File: src/rtl/score_uart_pkg.sv
// Shared types and constants for the score UART transmitter and its BCD converter.
package score_uart_pkg;

    typedef enum logic [2:0] {
        IDLE,
        CONV,
        LOAD,
        START,
        DATA,
        PARITY,
        STOP
    } state_t;

    localparam logic [7:0] ASCII_ZERO = 8'h30;
    localparam logic [7:0] ASCII_CR   = 8'h0D;
    localparam logic [7:0] ASCII_LF   = 8'h0A;

    // Clock cycles per line bit, rounded to the nearest integer.
    function automatic int calc_baud_div(input int clk_hz, input int baud);
        return (clk_hz + baud / 2) / baud;
    endfunction

endpackage

File: src/rtl/bin2bcd_serial.sv
// Serial double-dabble binary to BCD converter.
// A start pulse loads bin and performs the first shift on the same edge, so the
// result is complete after BIN_W edges; done pulses for one cycle once bcd is final.
// bcd holds its value until the next start.
module bin2bcd_serial #(
    parameter int BIN_W  = 20,
    parameter int DIGITS = 7
) (
    input  logic                  clk,
    input  logic                  rst_n,
    input  logic                  start,
    input  logic [BIN_W-1:0]      bin,
    output logic [DIGITS*4-1:0]   bcd,
    output logic                  done
);

    localparam int BCD_W = DIGITS * 4;
    localparam int SR_W  = BCD_W + BIN_W;
    localparam int CNT_W = $clog2(BIN_W + 1);
    localparam logic [CNT_W-1:0] CNT_LAST = CNT_W'(BIN_W - 1);

    logic [SR_W-1:0]  sr_reg;
    logic [SR_W-1:0]  sr_src;
    logic [SR_W-1:0]  sr_step;
    logic [BCD_W-1:0] adj;
    logic [CNT_W-1:0] cnt_reg;
    logic             active_reg;
    logic             done_reg;

    // On start the step operates on the freshly loaded value instead of the register.
    assign sr_src = start ? {{BCD_W{1'b0}}, bin} : sr_reg;

    // Add-3 correction for every digit that would overflow past 9 when doubled.
    generate
        for (genvar gi = 0; gi < DIGITS; gi++) begin : g_adj
            logic [3:0] digit;
            assign digit          = sr_src[BIN_W + gi*4 +: 4];
            assign adj[gi*4 +: 4] = (digit >= 4'd5) ? digit + 4'd3 : digit;
        end
    endgenerate

    assign sr_step = {adj, sr_src[BIN_W-1:0]} << 1;

    // One correct-and-shift step per cycle while a conversion is running.
    always_ff @(posedge clk or negedge rst_n) begin
        if (!rst_n) begin
            sr_reg     <= '0;
            cnt_reg    <= '0;
            active_reg <= 1'b0;
            done_reg   <= 1'b0;
        end else begin
            done_reg <= 1'b0;
            if (start) begin
                sr_reg     <= sr_step;
                cnt_reg    <= CNT_W'(1);
                active_reg <= 1'b1;
            end else if (active_reg) begin
                sr_reg  <= sr_step;
                cnt_reg <= cnt_reg + CNT_W'(1);
                if (cnt_reg == CNT_LAST) begin
                    active_reg <= 1'b0;
                    done_reg   <= 1'b1;
                end
            end
        end
    end

    assign bcd  = sr_reg[SR_W-1 -: BCD_W];
    assign done = done_reg;

endmodule

File: src/rtl/score_uart_tx.sv
// Score transmitter: on send, converts the 20-bit score to DIGITS decimal digits
// and sends them as ASCII followed by CR LF, 8N1, LSB first.
// Optional macro SCORE_UART_TX_PARITY_EN adds an even-parity bit after bit 7.
module score_uart_tx
    import score_uart_pkg::*;
#(
    parameter int CLK_HZ = 12000000,
    parameter int BAUD   = 115200,
    parameter int DIGITS = 7
) (
    input  logic        clk,
    input  logic        rst_n,
    input  logic [19:0] score,
    input  logic        send,
    output logic        busy,
    output logic        tx
);

    localparam int BAUD_DIV = calc_baud_div(CLK_HZ, BAUD);
    localparam int BAUD_W   = $clog2(BAUD_DIV + 1);
    localparam int NBYTES   = DIGITS + 2;
    localparam int BYTE_W   = $clog2(NBYTES);
    localparam logic [BAUD_W-1:0] BAUD_LAST = BAUD_W'(BAUD_DIV - 1);
    localparam logic [BYTE_W-1:0] BYTE_LAST = BYTE_W'(NBYTES - 1);

    state_t              state_reg, state_next;
    logic [BAUD_W-1:0]   baud_reg, baud_next;
    logic [2:0]          bit_reg, bit_next;
    logic [BYTE_W-1:0]   byte_reg, byte_next;
    logic [7:0]          shreg_reg, shreg_next;
    logic                tx_reg, tx_next;
`ifdef SCORE_UART_TX_PARITY_EN
    logic                par_reg, par_next;
`endif
    logic                baud_end;
    logic                conv_start;
    logic                conv_done;
    logic [DIGITS*4-1:0] bcd;
    logic [7:0]          msg_bytes [NBYTES];

    bin2bcd_serial #(
        .BIN_W  (20),
        .DIGITS (DIGITS)
    ) u_bcd (
        .clk   (clk),
        .rst_n (rst_n),
        .start (conv_start),
        .bin   (score),
        .bcd   (bcd),
        .done  (conv_done)
    );

    // Message layout: digits most significant first, then CR, then LF.
    generate
        for (genvar gi = 0; gi < DIGITS; gi++) begin : g_digit
            assign msg_bytes[gi] = ASCII_ZERO + {4'h0, bcd[(DIGITS-1-gi)*4 +: 4]};
        end
    endgenerate
    assign msg_bytes[DIGITS]     = ASCII_CR;
    assign msg_bytes[DIGITS + 1] = ASCII_LF;

    // State and datapath registers; tx idles high and is always taken from a flop.
    always_ff @(posedge clk or negedge rst_n) begin
        if (!rst_n) begin
            state_reg <= IDLE;
            baud_reg  <= '0;
            bit_reg   <= '0;
            byte_reg  <= '0;
            shreg_reg <= '0;
            tx_reg    <= 1'b1;
`ifdef SCORE_UART_TX_PARITY_EN
            par_reg   <= 1'b0;
`endif
        end else begin
            state_reg <= state_next;
            baud_reg  <= baud_next;
            bit_reg   <= bit_next;
            byte_reg  <= byte_next;
            shreg_reg <= shreg_next;
            tx_reg    <= tx_next;
`ifdef SCORE_UART_TX_PARITY_EN
            par_reg   <= par_next;
`endif
        end
    end

    // Next-state, counter and line-level logic; tx_next reflects the current state.
    always_comb begin
        state_next = state_reg;
        baud_next  = baud_reg;
        bit_next   = bit_reg;
        byte_next  = byte_reg;
        shreg_next = shreg_reg;
        tx_next    = 1'b1;
        conv_start = 1'b0;
`ifdef SCORE_UART_TX_PARITY_EN
        par_next   = par_reg;
`endif
        baud_end   = (baud_reg == BAUD_LAST);

        case (state_reg)
            IDLE: begin
                if (send) begin
                    conv_start = 1'b1;
                    byte_next  = '0;
                    state_next = CONV;
                end
            end
            CONV: begin
                if (conv_done) begin
                    state_next = LOAD;
                end
            end
            LOAD: begin
                shreg_next = msg_bytes[byte_reg];
`ifdef SCORE_UART_TX_PARITY_EN
                par_next   = ^msg_bytes[byte_reg];
`endif
                baud_next  = '0;
                state_next = START;
            end
            START: begin
                tx_next = 1'b0;
                if (baud_end) begin
                    baud_next  = '0;
                    bit_next   = '0;
                    state_next = DATA;
                end else begin
                    baud_next = baud_reg + BAUD_W'(1);
                end
            end
            DATA: begin
                tx_next = shreg_reg[0];
                if (baud_end) begin
                    baud_next  = '0;
                    shreg_next = shreg_reg >> 1;
                    if (bit_reg == 3'd7) begin
`ifdef SCORE_UART_TX_PARITY_EN
                        state_next = PARITY;
`else
                        state_next = STOP;
`endif
                    end else begin
                        bit_next = bit_reg + 3'd1;
                    end
                end else begin
                    baud_next = baud_reg + BAUD_W'(1);
                end
            end
`ifdef SCORE_UART_TX_PARITY_EN
            PARITY: begin
                tx_next = par_reg;
                if (baud_end) begin
                    baud_next  = '0;
                    state_next = STOP;
                end else begin
                    baud_next = baud_reg + BAUD_W'(1);
                end
            end
`endif
            STOP: begin
                tx_next = 1'b1;
                if (baud_end) begin
                    baud_next = '0;
                    if (byte_reg == BYTE_LAST) begin
                        byte_next  = '0;
                        state_next = IDLE;
                    end else begin
                        byte_next  = byte_reg + BYTE_W'(1);
                        state_next = LOAD;
                    end
                end else begin
                    baud_next = baud_reg + BAUD_W'(1);
                end
            end
            default: begin
                state_next = IDLE;
            end
        endcase
    end

    assign busy = (state_reg != IDLE);
    assign tx   = tx_reg;

endmodule

File: config.mk
export PLATFORM = ihp-sg13g2
export DESIGN_NAME = score_uart_tx
export DESIGN_NICKNAME = d
export VERILOG_FILES = /design/src/rtl/score_uart_pkg.sv /design/src/rtl/bin2bcd_serial.sv /design/src/rtl/score_uart_tx.sv
export SDC_FILE = /design/constraint.sdc
export NUM_CORES = 1
export LEC_CHECK = 0
export ABC_CLOCK_PERIOD_IN_PS = 1030
export BUFFER_PORTS_ARGS = -buffer_cell sg13g2_buf_2
export CORE_ASPECT_RATIO = 1.25
export CORE_UTILIZATION = 55
export DETAILED_ROUTE_END_ITERATION = 8
export GPL_TIMING_DRIVEN = 0
export PLACE_DENSITY = 0.79
export SYNTH_ARGS = -nofsm -noshare
export SYNTH_HDL_FRONTEND = slang
export SYNTH_HIERARCHICAL = 1
export SYNTH_SLANG_ARGS = --single-unit
File: constraint.sdc
create_clock -name clk -period 1.03 [get_ports clk]
set_input_delay 0.1545 -clock clk [delete_from_list [all_inputs] [get_ports clk]]
set_output_delay 0.1545 -clock clk [all_outputs]
set_load 0.01 [all_outputs]
# Word-level counts from Yosys, hierarchy flattened
# Index checks and enable logic that the tools add are counted.
[word_totals] inputBits=23 elab_cells=109 output_inout_bits=2 reg_bits=81
[classes] n_mux=44 n_eq_ne=16 magnitude_cmp=8 n_reduce_logical=12 n_bitwise=1 addsub=18
[op_table] operator="$mux 48" count=3
[op_table] operator="$add 6x4->7 const A" count=7
[op_table] operator="$mux 4" count=9
[op_table] operator="$bmux 8 s4" count=1
[op_table] operator="$mux 3" count=10
[op_table] operator="$ge 4x3->1 const B" count=7
[op_table] operator="$add 4x2->4 const B" count=6
[op_table] operator="$mux 8" count=3
[op_table] operator="$pmux 3 s6" count=1
[op_table] operator="$pmux 8 s2" count=1
[op_table] operator="$pmux 7 s2" count=1
[op_table] operator="$ne 2x2->1 const B" count=6
[op_table] operator="$mux 5" count=2
[op_table] operator="$reduce_bool 2->1" count=5
[op_table] operator="$eq 3x3->1 const B" count=3
[op_table] operator="$mux 1" count=8
[op_table] operator="$pmux 4 s2" count=1
[op_table] operator="$add 7x1->7 const B" count=1
[op_table] operator="$eq 7x7->1 const B" count=1
[op_table] operator="$mux 7" count=1
[op_table] operator="$eq 3x2->1 const B" count=2
[op_table] operator="$pmux 3 s2" count=1
[op_table] operator="$reduce_and 6->1" count=1
[op_table] operator="$add 5x1->5 const B" count=1
[op_table] operator="other kinds (17)" count=17

# Logic depth before layout (Yosys ltp)
# Gate-level depths: netlist (run 1).
[logic_depth] word_depth=7 depth_mapped=8 ltp_nobuf=5

# By module
# The synthesis (run 1) kept the hierarchy.
[modules_own_cells] mod="bin2bcd_serial" n_inst=1 cells_each=351 seq_area_each_um2=2645.4 area_each_um2=5314.1
[modules_own_cells] mod="score_uart_tx" n_inst=1 cells_each=200 seq_area_each_um2=1175.7 area_each_um2=3031.6

# Worst setup path after synthesis (run 1)
# Ideal clock, no wire load.
[synth_timing] kind="register to register" from="register baud_reg[0]" to="register shreg_reg[5]" setup_slack_ns=-0.098 required_ns=0.913 path_buffers=1 arrival_time_ns=1.012 period_less_slack_ns=1.128 stages_incl_launch_ff=7 cell_sequence="dfrbpq_1 nand3_1 nor3_2 a21oi_2 buf_4 nor4_2 a21o_1"
[synth_between] elab_chain_cells=3
[synth_lines] item="from (decl)" line="score_uart_tx.sv:27" source="logic [BAUD_W-1:0] baud_reg, baud_next;"
[synth_lines] item="from (signal assigned)" line="score_uart_tx.sv:76" source="baud_reg <= baud_next;"
[synth_lines] item="$eq 7x7->1" line="score_uart_tx.sv:99" source="baud_end = (baud_reg == BAUD_LAST);"
[synth_lines] item="$ne 2x2->1 (no source line)"
[synth_lines] item="$reduce_and 2->1 (no source line)"
[synth_lines] item="to (signal assigned)" line="score_uart_tx.sv:79" source="shreg_reg <= shreg_next;"
[synth_lines] item="to (decl)" line="score_uart_tx.sv:30" source="logic [7:0] shreg_reg, shreg_next;"
# Every way passes these cells.
# A chain may end at the register's enable or synchronous reset.

# Final worst setup path (run 1)
[layout_timing] from="register baud_reg[2]" to="register shreg_reg[0]"
# Same word-level chain as after synthesis.

==> results of run 1 <==
[worst max-delay path by stage]
stage | start | to | slack [ns] | depth (start not counted)
finish | baud_reg[2]$_DFFE_PN0P_ | shreg_reg[0]$_DFFE_PN0P_ | -0.14 | 8
floorplan | baud_reg[0]$_DFFE_PN0P_ | shreg_reg[5]$_DFFE_PN0P_ | -0.09 | 6
global placement | rst_n | baud_reg[4]$_DFFE_PN0P_ | -0.32 | 1
CTS | baud_reg[4]$_DFFE_PN0P_ | byte_reg[2]$_DFFE_PN0P_ | -0.06 | 7
global route | baud_reg[2]$_DFFE_PN0P_ | shreg_reg[0]$_DFFE_PN0P_ | -0.20 | 8
detailed placement | state_reg[1]$_DFFE_PN0P_ | u_bcd/done$_DFF_PN0_ | -0.74 | 10
[per-layer routing]
layer   vias up  wire length, µm
Metal5        -               14
Metal4        3             2490
Metal3      375             7180
Metal2     2369            11200
Metal1     2292                -
[cells in the final DEF, fill, tap and decap left out, drive strengths merged]
master       count
a21o             6
a21oi           64
a221oi          11
a22oi           15
and2            29
and3             2
and4             1
buf            207
dfrbpq          78
dlygate4sd3     20
inv             29
mux2            14
mux4             4
nand2           49
nand2b           9
nand3           11
nand3b           4
nand4            4
nor2            33
nor2b           18
nor3            12
nor4             4
o21ai           80
or2              4
or3              2
xnor2            1
xor2            10
[logic make-up (layout without fill, tap and decap cells)]
kind of cell              after synthesis  count (layout)  synth area share
DFF                                    78              78             0.458
AOI/OAI and AO/OA                     176             176             0.205
and+or+nand+nor                       182             182             0.190
muxes                                  18              18            0.0489
buffers and inverters                  86             256            0.0796
xor gates and xnor gates               11              11            0.0191
[worst register-to-register path: stages, from the launching register on]
cell and delay, ns:
dfrbpq_2 0.19, nand3_1 0.12, buf_1 0.11, nor3_2 0.13, a21oi_2 0.11, buf_8 0.10
buf_16 0.07, a221oi_1 0.13, a21oi_1 0.08
[cell type report]
class / count / area (µm²) / area share
multi-input cells: 387 / 4070 / 0.362
flip-flops and latches: 78 / 3840 / 0.342
repair buffers: 146 / 1990 / 0.177
plain buffers: 52 / 675 / 0.0601
clock buffers: 29 / 479 / 0.0426
inverters: 27 / 169 / 0.0150
clock inverters: 2 / 10.9 / 0.000969
[power breakdown]
part	internal (mW)	switching, mW
registers	3.96	0
clock network	1.31	0.872
logic	0.0689	0.0657
total	5.34	0.937
[metrics by stage]
step                      total power [mW]   util  setup TNS [ns]  setup WS [ns]
after floorplan                       4.00      -          -0.322        -0.0883
after global placement                4.07  0.574          -36.30         -0.322
after detailed placement              4.08  0.595          -35.93         -0.736
after CTS                             6.27  0.734          -0.744        -0.0626
after global routing                  6.43  0.751           -3.16         -0.201
final                                 6.28  0.751           -1.20         -0.141
[what timing repair did]
action                                  in CTS  in global routing
endpoints found under the setup margin      79                 75
gates resized for setup                    149                 47
pin swaps                                   27                 30
hold endpoints to repair                    20                  0
setup buffers                               41                 22
hold buffers                                20                  0
gates cloned                                 0                  0
==> key figures, run 1 <==
Run status
  • Status: finished with violations
  • Failing checks: fanout limit, setup timing

Setup path
  • Crit path kind: flop to flop
  • Worst-path fanout max: 4
  • Worst Reg2Reg Path Length in Cells: 8
  • CP arrival: 1.38 ns
  • Worst path cell trace: nand3_1 -> buf_1 -> nor3_2 -> a21oi_2 -> buf_8 -> buf_16 -> a221oi_1 -> a21oi_1
  • RR Startpoint: baud_reg[2]$_DFFE_PN0P_
  • CP Launch Type: flop
  • CP max stage delay: 0.19 ns
  • Worst Path Buf+Inv: 3
  • Critical path's top delay family: compound AO/OA/AOI/OAI gates
  • FF-to-FF setup slack: -0.14 ns
  • RR Endpoint: shreg_reg[0]$_DFFE_PN0P_
  • Setup crit end kind: flop
  • CP max-delay cell: dfrbpq_2
  • Req. time, crit path: 1.24 ns

STA
  • Slew HR: 0.898
  • Clock Skew: 0.00622 ns
  • Post-route minimum period: 1.17 ns
  • Worst Hold Slack: 0.0776 ns
  • RSZ-0062 raised after global routing: yes
  • Pins over their fanout limit: 1
  • F_max: 0.854 GHz
  • Final Hold Fails: 0
  • Fin. max-slew vios: 0
  • Setup-failing EPs final: 21
  • Worst-Margin Slew: 0.256 ns
  • Final setup margin: -0.141 ns
  • Final period utilization: 1.14

Synth
  • Most frequent cell after synthesis: o21ai_1
  • Ranking of synthesized cells by area: dfrbpq_1 (46%), o21ai_1 (8.7%), a21oi_1 (6.8%), nand2_1 (4.3%), buf_1 (3.4%)
  • Unique cell type count in the Yosys netlist: 35
  • Synthesis-stage register bit count: 78
  • Yosys top cell by area: dfrbpq_1
  • Post-synth top cells: o21ai_1 (80), dfrbpq_1 (78), a21oi_1 (63)
  • Yosys top cell area share: 0.458
  • Post-Syn Instances: 551
  • Yosys warns: 4
  • Mapped Nets: 574
  • Register area share after synthesis: 0.458
  • Most used DFF post-synth: dfrbpq_1
  • Synth Area per Inst: 15.1 µm²
  • Syn Std Cell Area: 0.00835 mm²

CTS
  • CTS Buf Count: 17
  • Depth of the CTS H-tree: 4
  • CTS tree: built
  • Longest Clk Path Bufs: 2
  • Skew-Pair Late Insertion Delay: 0.34 ns
  • Clock-pin slew on the worst setup and hold paths: 0.03 ns
  • CTS Sinks: 78
  • CTS Root Cell: buf_4

Global routing
  • Pin count of the biggest net entering global routing: 17
  • Initial antenna violation count: 0
  • First-pass GRT wire length: 31600 µm
  • GR peak layer: Metal2
  • GRT Metal4 Usage: 0.0155
  • GR Layer Usage Metal3: 0.129
  • Congestion Overflow GR: 0
  • Vias in the first global route: 4649
  • GR Util All Layers: 0.113
  • GRT Metal2 Usage: 0.340

Final layout
  • Antenna Cells: 0
  • Fin area: 0.0112 mm²
  • Fillcell total: 575
  • Area grow syn2layout: 34.6%
  • Ratio of cells with drive above 1 in the final layout: 0.250
  • # nets final: 732
  • Fin cells: 721
  • Largest register FFs: 47

Place
  • Post-DP HPWL: 11900 µm
  • Count of buffers from port buffering: 24
  • Post-DP Area: 0.00890 mm²
  • Placed Instances: 619
  • Placer Congestion: 0.472

Pwr
  • Pwr/cell area: 559 mW/mm²
  • Maximum VDD drop: 7.57 mV
  • Lkg Pwr: 349 nW

Routing
  • Wire per inst: 28.9 µm
  • Post-DR vias/cell: 6.99
  • DRC viols: 0
  • Final antenna-violating net count: 0
  • Via count: 5039
  • Drt total wl: 20800 µm
  • DRT iter0 DRCs: 487
  • TritonRoute pass-1 iters: 4

Die
  • IO Count: 25
  • Floorplan Core Area: 0.0150 mm²
  • Starting Density: 0.558
  • Row count: 36
  • Die Height: 173 µm
  • Num tapcells: 0
  • Die ar.: 0.0251 mm²
  • Die W: 145 µm

Worst hold path
  • Hold path depth: 3
  • Worst min path class: primary input to flop
  • End of the worst hold path: state_reg[0]$_DFFE_PN0P_
  • HP Start: send

Run
  • Max Cap Viol: 0
(Power assumes the default switching activity.)
==> run 2, diff against run 1 <==
Settings changed: CORE_ASPECT_RATIO 1.25 to default.
==> run 2 against run 1 <==
Effect of this change:
- the flow still finishes with violations (fanout limit, setup timing)
- global-route usage decreased by 0.73 points
- clock-buffer cell count increased by 1
- cell area increased by 2.6%
- combinational power about the same
- sequential share of layout area decreased by 0.87 points
- routed wire length increased by 3.3%
- first-iteration DRC count increased by 3.7%
- critical endpoint is now shreg_reg[5]$_DFFE_PN0P_
==> key figures, run 2 (synthesized netlist as in run 1, its figures left out) <==
Global routing
  • Pin count of the biggest net entering global routing: 17 (unchanged)
  • Congestion Overflow GR: 0 (unchanged)
  • First-pass GRT wire length: 30100 µm (was 31600 µm)
  • GR Util All Layers: 0.105 (was 0.113)
  • Vias in the first global route: 4540 (was 4649)
  • Initial antenna violation count: 0 (unchanged)

CTS
  • CTS tree: built (unchanged)
  • CTS Root Cell: buf_4 (unchanged)
  • Longest Clk Path Bufs: 2 (unchanged)
  • CTS Sinks: 78 (unchanged)
  • CTS Buf Count: 17 (unchanged)
  • Skew-Pair Late Insertion Delay: 0.34 ns (about the same)
  • Depth of the CTS H-tree: 4 (unchanged)
  • Clock-pin slew on the worst setup and hold paths: 0.04 ns (was 0.03 ns)

Pwr
  • P_sw: 951 µW (was 937 µW)
  • Clock share of power: 0.350 (was 0.347)
  • Pwr/cell area: 547 mW/mm² (was 559 mW/mm²)
  • Sw Ratio: 0.151 (was 0.149)
  • Lkg Pwr: 343 nW (was 349 nW)
  • Logic pwr share: 0.022 (was 0.021)
  • Maximum VDD drop: 10.3 mV (was 7.57 mV)
  • Int Power: 5.35 mW (was 5.34 mW)
  • Register share of total power: 0.629 (was 0.631)

Routing
  • DRC viols: 0 (unchanged)
  • Wire per inst: 29.7 µm (was 28.9 µm)
  • Final antenna-violating net count: 0 (unchanged)
  • Post-DR vias/cell: 6.96 (was 6.99)
  • DRT iter0 DRCs: 505 (was 487)
  • TritonRoute pass-1 iters: 4 (unchanged)
  • Drt total wl: 21500 µm (was 20800 µm)
  • Via count: 5037 (was 5039)

Place
  • Placer Congestion: 0.486 (was 0.472)
  • Setup WS pre-CTS: -0.641 ns (was -0.736 ns)
  • Post-DP HPWL: 11900 µm (about the same)
  • Placed Instances: 620 (was 619)
  • Count of buffers from port buffering: 24 (unchanged)
  • Post-DP Area: 0.00891 mm² (was 0.00890 mm²)

Run status
  • Status: finished with violations (unchanged)
  • Failing checks: fanout limit, setup timing (unchanged)

Final layout
  • Post-layout util: 0.776 (was 0.751)
  • Antenna Cells: 0 (unchanged)
  • Largest register FFs: 47 (unchanged)
  • Commonest non-fill, non-tap cells in the layout: buf_1 (88), o21ai_1 (80), dfrbpq_1 (65) (was buf_1 (96), o21ai_1 (80), dfrbpq_1 (65))
  • Area grow syn2layout: 38.1% (was 34.6%)
  • Fin area: 0.0115 mm² (was 0.0112 mm²)
  • Ratio of cells with drive above 1 in the final layout: 0.265 (was 0.250)
  • Most common cell after layout, fill and taps aside: buf_1 (unchanged)
  • # nets final: 734 (was 732)
  • Fin cells: 724 (was 721)

Die
  • Die ar.: 0.0250 mm² (was 0.0251 mm²)
  • Floorplan Core Area: 0.0149 mm² (was 0.0150 mm²)
  • Starting Density: 0.562 (was 0.558)
  • Row count: 32 (was 36)
  • Num tapcells: 0 (unchanged)
  • IO Count: 25 (unchanged)
  • Die W: 158 µm (was 145 µm)
  • Die Height: 158 µm (was 173 µm)

Setup path
  • Setup crit end kind: flop (unchanged)
  • CP Launch Type: flop (unchanged)
  • Worst-path fanout max: 7 (was 4)
  • Crit path kind: flop to flop (unchanged)
  • CP arrival: 1.42 ns (was 1.38 ns)
  • Req. time, crit path: 1.25 ns (was 1.24 ns)

STA
  • F_max: 0.833 GHz (was 0.854 GHz)
  • Pins over their fanout limit: 1 (unchanged)
  • Slew HR: 0.895 (was 0.898)
  • Final period utilization: 1.17 (was 1.14)
  • Post-route minimum period: 1.20 ns (was 1.17 ns)
  • Worst Hold Slack: 0.0716 ns (was 0.0776 ns)
  • Clock Skew: 0.00743 ns (was 0.00622 ns)
  • RSZ-0062 raised after global routing: yes (unchanged)
  • Final Hold Fails: 0 (unchanged)
  • Setup-failing EPs final: 58 (was 21)
  • Final setup margin: -0.171 ns (was -0.141 ns)
  • Worst-Margin Slew: 0.264 ns (was 0.256 ns)
  • Fin. max-slew vios: 0 (unchanged)

Run
  • Max Cap Viol: 0 (unchanged)

Worst hold path
  • Worst min path class: primary input to flop (unchanged)
run 2: changes by cell type in the layout (fill, tap and decap cells not counted), sizes merged:
| cell | delta |
|---|---|
| buf | +3 |
run 2: final cells by class:
cell class,instances,area [µm²]
Buffer,57,844
Fill cell,507,3330
Inverter,27,165
Clock inverter,2,10.9
Timing Repair Buffer,143,2090
Clock buffer,30,486
Multi-Input combinational cell,387,4090
Sequential cell,78,3840
run 2: what timing repair did:
action,CTS,global route
endpoints found under the hold margin,20,0
gates resized for setup,134,70
pin swaps,24,32
hold buffers,20,0
setup endpoints to repair,79,76
setup buffers,36,18
run 2: final timing paths:
kind                                           from                      endpoint  slack, ns  cells past startpoint
min in group asynchronous                     rst_n  u_bcd/sr_reg[26]$_DFFE_PN0P_       0.30                      3
setup reg to reg            baud_reg[2]$_DFFE_PN0P_      shreg_reg[5]$_DFFE_PN0P_      -0.17                      7
setup / recovery            baud_reg[2]$_DFFE_PN0P_      shreg_reg[5]$_DFFE_PN0P_      -0.17                      7
max in group asynchronous                     rst_n   u_bcd/sr_reg[4]$_DFFE_PN0P_       0.15                      5
hold reg to reg            shreg_reg[0]$_DFFE_PN0P_      shreg_reg[0]$_DFFE_PN0P_       0.30                      2
hold / removal                                 send      state_reg[0]$_DFFE_PN0P_       0.07                      3
run 2: metrics by stage:
step	setup TNS, ns	power (mW)
floorplan	-0.322	4.00
global placement	-37.02	4.07
detailed placement	-31.09	4.08
CTS	-0.654	6.30
global route	-6.53	6.46
finish	-3.65	6.30
run 2: power groups by stage:
stage | logic [mW] | registers (mW) | clock network [mW]
2_1_floorplan | 0.000464 | 4.00 | 0
3_3_place_gp | 0.0654 | 4.00 | 0
3_5_place_dp | 0.0812 | 4.00 | 0
4_1_cts | 0.127 | 3.96 | 2.21
5_1_grt | 0.146 | 3.96 | 2.35
6_report | 0.137 | 3.96 | 2.20
run 2: worst max-delay path, cell delays in order (launching register included):
cell and delay (ns):
dfrbpq_2 0.20, nand3_1 0.17, nor3_2 0.16, a21oi_2 0.13, buf_8 0.11, buf_16 0.07, nor4_2 0.12, a21o_1 0.12
run 2: metal layers:
layer	routed length (µm)	up-vias	global-route usage
Metal2	11200	2351	0.292
Metal4	2450	0	0.00531
Metal5	0	-	0
Metal1	-	2299	-
Metal3	7930	387	0.141
==> run 3, diff against run 2 <==
Settings changed: SKIP_LAST_GASP from default to 1.
==> run 3 against run 2 <==
Effect of this change:
- the flow still finishes with violations (fanout limit, setup timing)
- power down 0.31%
- sequential power about the same
- critical path depth unchanged
- combinational power about the same
- routed wire length down 8.1%
- clock power about the same
- cell area down 3.2%
==> key figures, run 3 (synthesized netlist as in run 1, its figures left out) <==
Run status
  • Status: finished with violations (unchanged)
  • Failing checks: fanout limit, setup timing (unchanged)

Setup path
  • RR Endpoint: shreg_reg[3]$_DFFE_PN0P_ (was shreg_reg[5]$_DFFE_PN0P_)
  • Worst path cell trace: buf_1 -> nor2_2 -> buf_1 -> a21oi_1 -> nand3b_1 -> o21ai_1 -> mux2_2 (was nand3_1 -> nor3_2 -> a21oi_2 -> buf_8 -> buf_16 -> nor4_2 -> a21o_1)
  • CP arrival: 1.37 ns (was 1.42 ns)
  • Req. time, crit path: 1.25 ns (about the same)
  • Worst-path fanout max: 4 (was 7)
  • CP Launch Type: flop (unchanged)
  • FF-to-FF setup slack: -0.12 ns (was -0.17 ns)
  • CP max stage delay: 0.23 ns (was 0.20 ns)
  • Setup crit end kind: flop (unchanged)
  • RR Startpoint: state_reg[0]$_DFFE_PN0P_ (was baud_reg[2]$_DFFE_PN0P_)
  • Crit path kind: flop to flop (unchanged)
  • CP max-delay cell: a21oi_1 (was dfrbpq_2)
  • CP dominant cell by count: buf_1
  • Worst Reg2Reg Path Length in Cells: 7 (unchanged)

STA
  • Final TNS setup: -1.18 ns (was -3.65 ns)
  • Pins over their fanout limit: 1 (unchanged)
  • Fin. max-slew vios: 0 (unchanged)
  • F_max: 0.871 GHz (was 0.833 GHz)
  • Setup-failing EPs final: 38 (was 58)
  • Final setup margin: -0.119 ns (was -0.171 ns)
  • RSZ-0062 raised after global routing: yes (unchanged)
  • Clock Skew: 0.00605 ns (was 0.00743 ns)
  • Worst Hold Slack: 0.0671 ns (was 0.0716 ns)
  • Final period utilization: 1.12 (was 1.17)
  • Final Hold Fails: 0 (unchanged)
  • Slew HR: 0.897 (was 0.895)
  • Post-route minimum period: 1.15 ns (was 1.20 ns)
  • Worst-Margin Slew: 0.257 ns (was 0.264 ns)

Global routing
  • Pin count of the biggest net entering global routing: 17 (unchanged)
  • First-pass GRT wire length: 29900 µm (was 30100 µm)
  • Initial antenna violation count: 0 (unchanged)
  • Vias in the first global route: 4530 (was 4540)
  • Congestion Overflow GR: 0 (unchanged)
  • GR Util All Layers: 0.104 (was 0.105)

Routing
  • Post-DR vias/cell: 6.82 (was 6.96)
  • Final antenna-violating net count: 0 (unchanged)
  • Wire per inst: 27.6 µm (was 29.7 µm)
  • Via count: 4887 (was 5037)
  • DRC viols: 0 (unchanged)
  • TritonRoute pass-1 iters: 5 (was 4)
  • Drt total wl: 19800 µm (was 21500 µm)
  • DRT iter0 DRCs: 427 (was 505)

CTS
  • Longest Clk Path Bufs: 2 (unchanged)
  • CTS tree: built (unchanged)
  • Skew-Pair Late Insertion Delay: 0.34 ns (about the same)
  • CTS Root Cell: buf_4 (unchanged)
  • CTS Sinks: 78 (unchanged)
  • CTS Buf Count: 17 (unchanged)
  • Clock-pin slew on the worst setup and hold paths: 0.04 ns (about the same)
  • Depth of the CTS H-tree: 4 (unchanged)

Worst hold path
  • Hold path depth: 3 (unchanged)
  • HP Start: send (unchanged)
  • End of the worst hold path: state_reg[0]$_DFFE_PN0P_ (unchanged)
  • Worst min path class: primary input to flop (unchanged)

Place
  • Setup WS pre-CTS: -0.641 ns (unchanged)
  • Placer Congestion: 0.486 (unchanged)
  • Post-DP HPWL: 11900 µm (unchanged)
  • Placed Instances: 620 (unchanged)
  • Count of buffers from port buffering: 24 (unchanged)

Pwr
  • Lkg Pwr: 352 nW (was 343 nW)
  • P_sw: 932 µW (was 951 µW)
  • Pwr/cell area: 563 mW/mm² (was 547 mW/mm²)
  • Logic pwr share: 0.021 (was 0.022)
  • Register share of total power: 0.631 (was 0.629)
  • Sw Ratio: 0.148 (was 0.151)
  • Clock share of power: 0.348 (was 0.350)
  • Maximum VDD drop: 7.85 mV (was 10.3 mV)
  • Int Power: 5.35 mW (about the same)

Final layout
  • Commonest non-fill, non-tap cells in the layout: buf_1 (89), o21ai_1 (80), dfrbpq_1 (64) (was buf_1 (88), o21ai_1 (80), dfrbpq_1 (65))
  • Fillcell total: 552 (was 507)
  • Ratio of cells with drive above 1 in the final layout: 0.237 (was 0.265)
  • Area grow syn2layout: 33.7% (was 38.1%)
  • Fin cells: 717 (was 724)
  • Most common cell after layout, fill and taps aside: buf_1 (unchanged)
  • Largest register FFs: 47 (unchanged)
  • # nets final: 727 (was 734)
  • Post-layout util: 0.751 (was 0.776)
  • Antenna Cells: 0 (unchanged)

Die
  • Row count: 32 (unchanged)
  • Die W: 158 µm (unchanged)
  • Num tapcells: 0 (unchanged)
  • Starting Density: 0.562 (unchanged)
  • Die ar.: 0.0250 mm² (unchanged)
  • Die Height: 158 µm (unchanged)
  • IO Count: 25 (unchanged)
  • Floorplan Core Area: 0.0149 mm² (unchanged)

Run
  • Max Cap Viol: 0 (unchanged)
run 3: power by group through the flow:
stage | Sequential, mW | Combinational [mW] | Clock, mW
floorplan | 4.00 | 0.000464 | 0
global placement | 4.00 | 0.0654 | 0
detailed placement | 4.00 | 0.0812 | 0
CTS | 3.96 | 0.127 | 2.21
global route | 3.96 | 0.143 | 2.34
finish | 3.97 | 0.134 | 2.19
run 3: worst max-delay path by stage:
stage                                        start                  endpoint  slack, ns  cells past startpoint
after detailed placement  state_reg[1]$_DFFE_PN0P_      u_bcd/done$_DFF_PN0_      -0.64                     10
after global placement                       rst_n   baud_reg[4]$_DFFE_PN0P_      -0.34                      1
after CTS                 state_reg[2]$_DFFE_PN0P_      u_bcd/done$_DFF_PN0_      -0.05                      9
final                     state_reg[0]$_DFFE_PN0P_  shreg_reg[3]$_DFFE_PN0P_      -0.12                      7
after floorplan            baud_reg[0]$_DFFE_PN0P_  shreg_reg[5]$_DFFE_PN0P_      -0.09                      6
after global routing       baud_reg[2]$_DFFE_PN0P_   byte_reg[2]$_DFFE_PN0P_      -0.16                      8
run 3: through the flow:
step           power, mW  instance area (µm²)
2_1_floorplan       4.00                 8360
3_3_place_gp        4.07                 8580
3_5_place_dp        4.08                 8910
4_1_cts             6.30                10800
5_1_grt             6.44                11200
6_report            6.28                11200
run 3: repair_timing:
action | CTS | global route
setup buffers | 36 | 12
hold buffers | 20 | 0
pin swaps | 23 | 25
setup endpoints to repair | 79 | 74
resized for setup | 128 | 43
endpoints found under the hold margin | 20 | 0
run 3: area by class of cell:
| type | count | area (µm²) | area share |
|---|---|---|---|
| plain buffers | 57 | 740 | 0.0664 |
| flip-flops and latches | 78 | 3850 | 0.345 |
| repair buffers | 136 | 1890 | 0.169 |
| clock inverters | 2 | 10.9 | 0.000976 |
| clock buffers | 30 | 486 | 0.0436 |
| multi-input cells | 387 | 4020 | 0.360 |
| inverters | 27 | 165 | 0.0148 |
run 3: layer usage:
metal	track usage	vias up	wire, µm
Metal1	-	2287	-
Metal2	0.289	2296	10300
Metal3	0.141	300	7460
Metal4	0.00531	4	2020
Metal5	0	-	38
run 3: critical path: cells and delay by family, from the launching register on:
family          cells  cell delay (ns)
compound gates      2             0.30
buf+inv             2             0.21
flops               1             0.21
mux                 1             0.13
simple gates        2             0.18
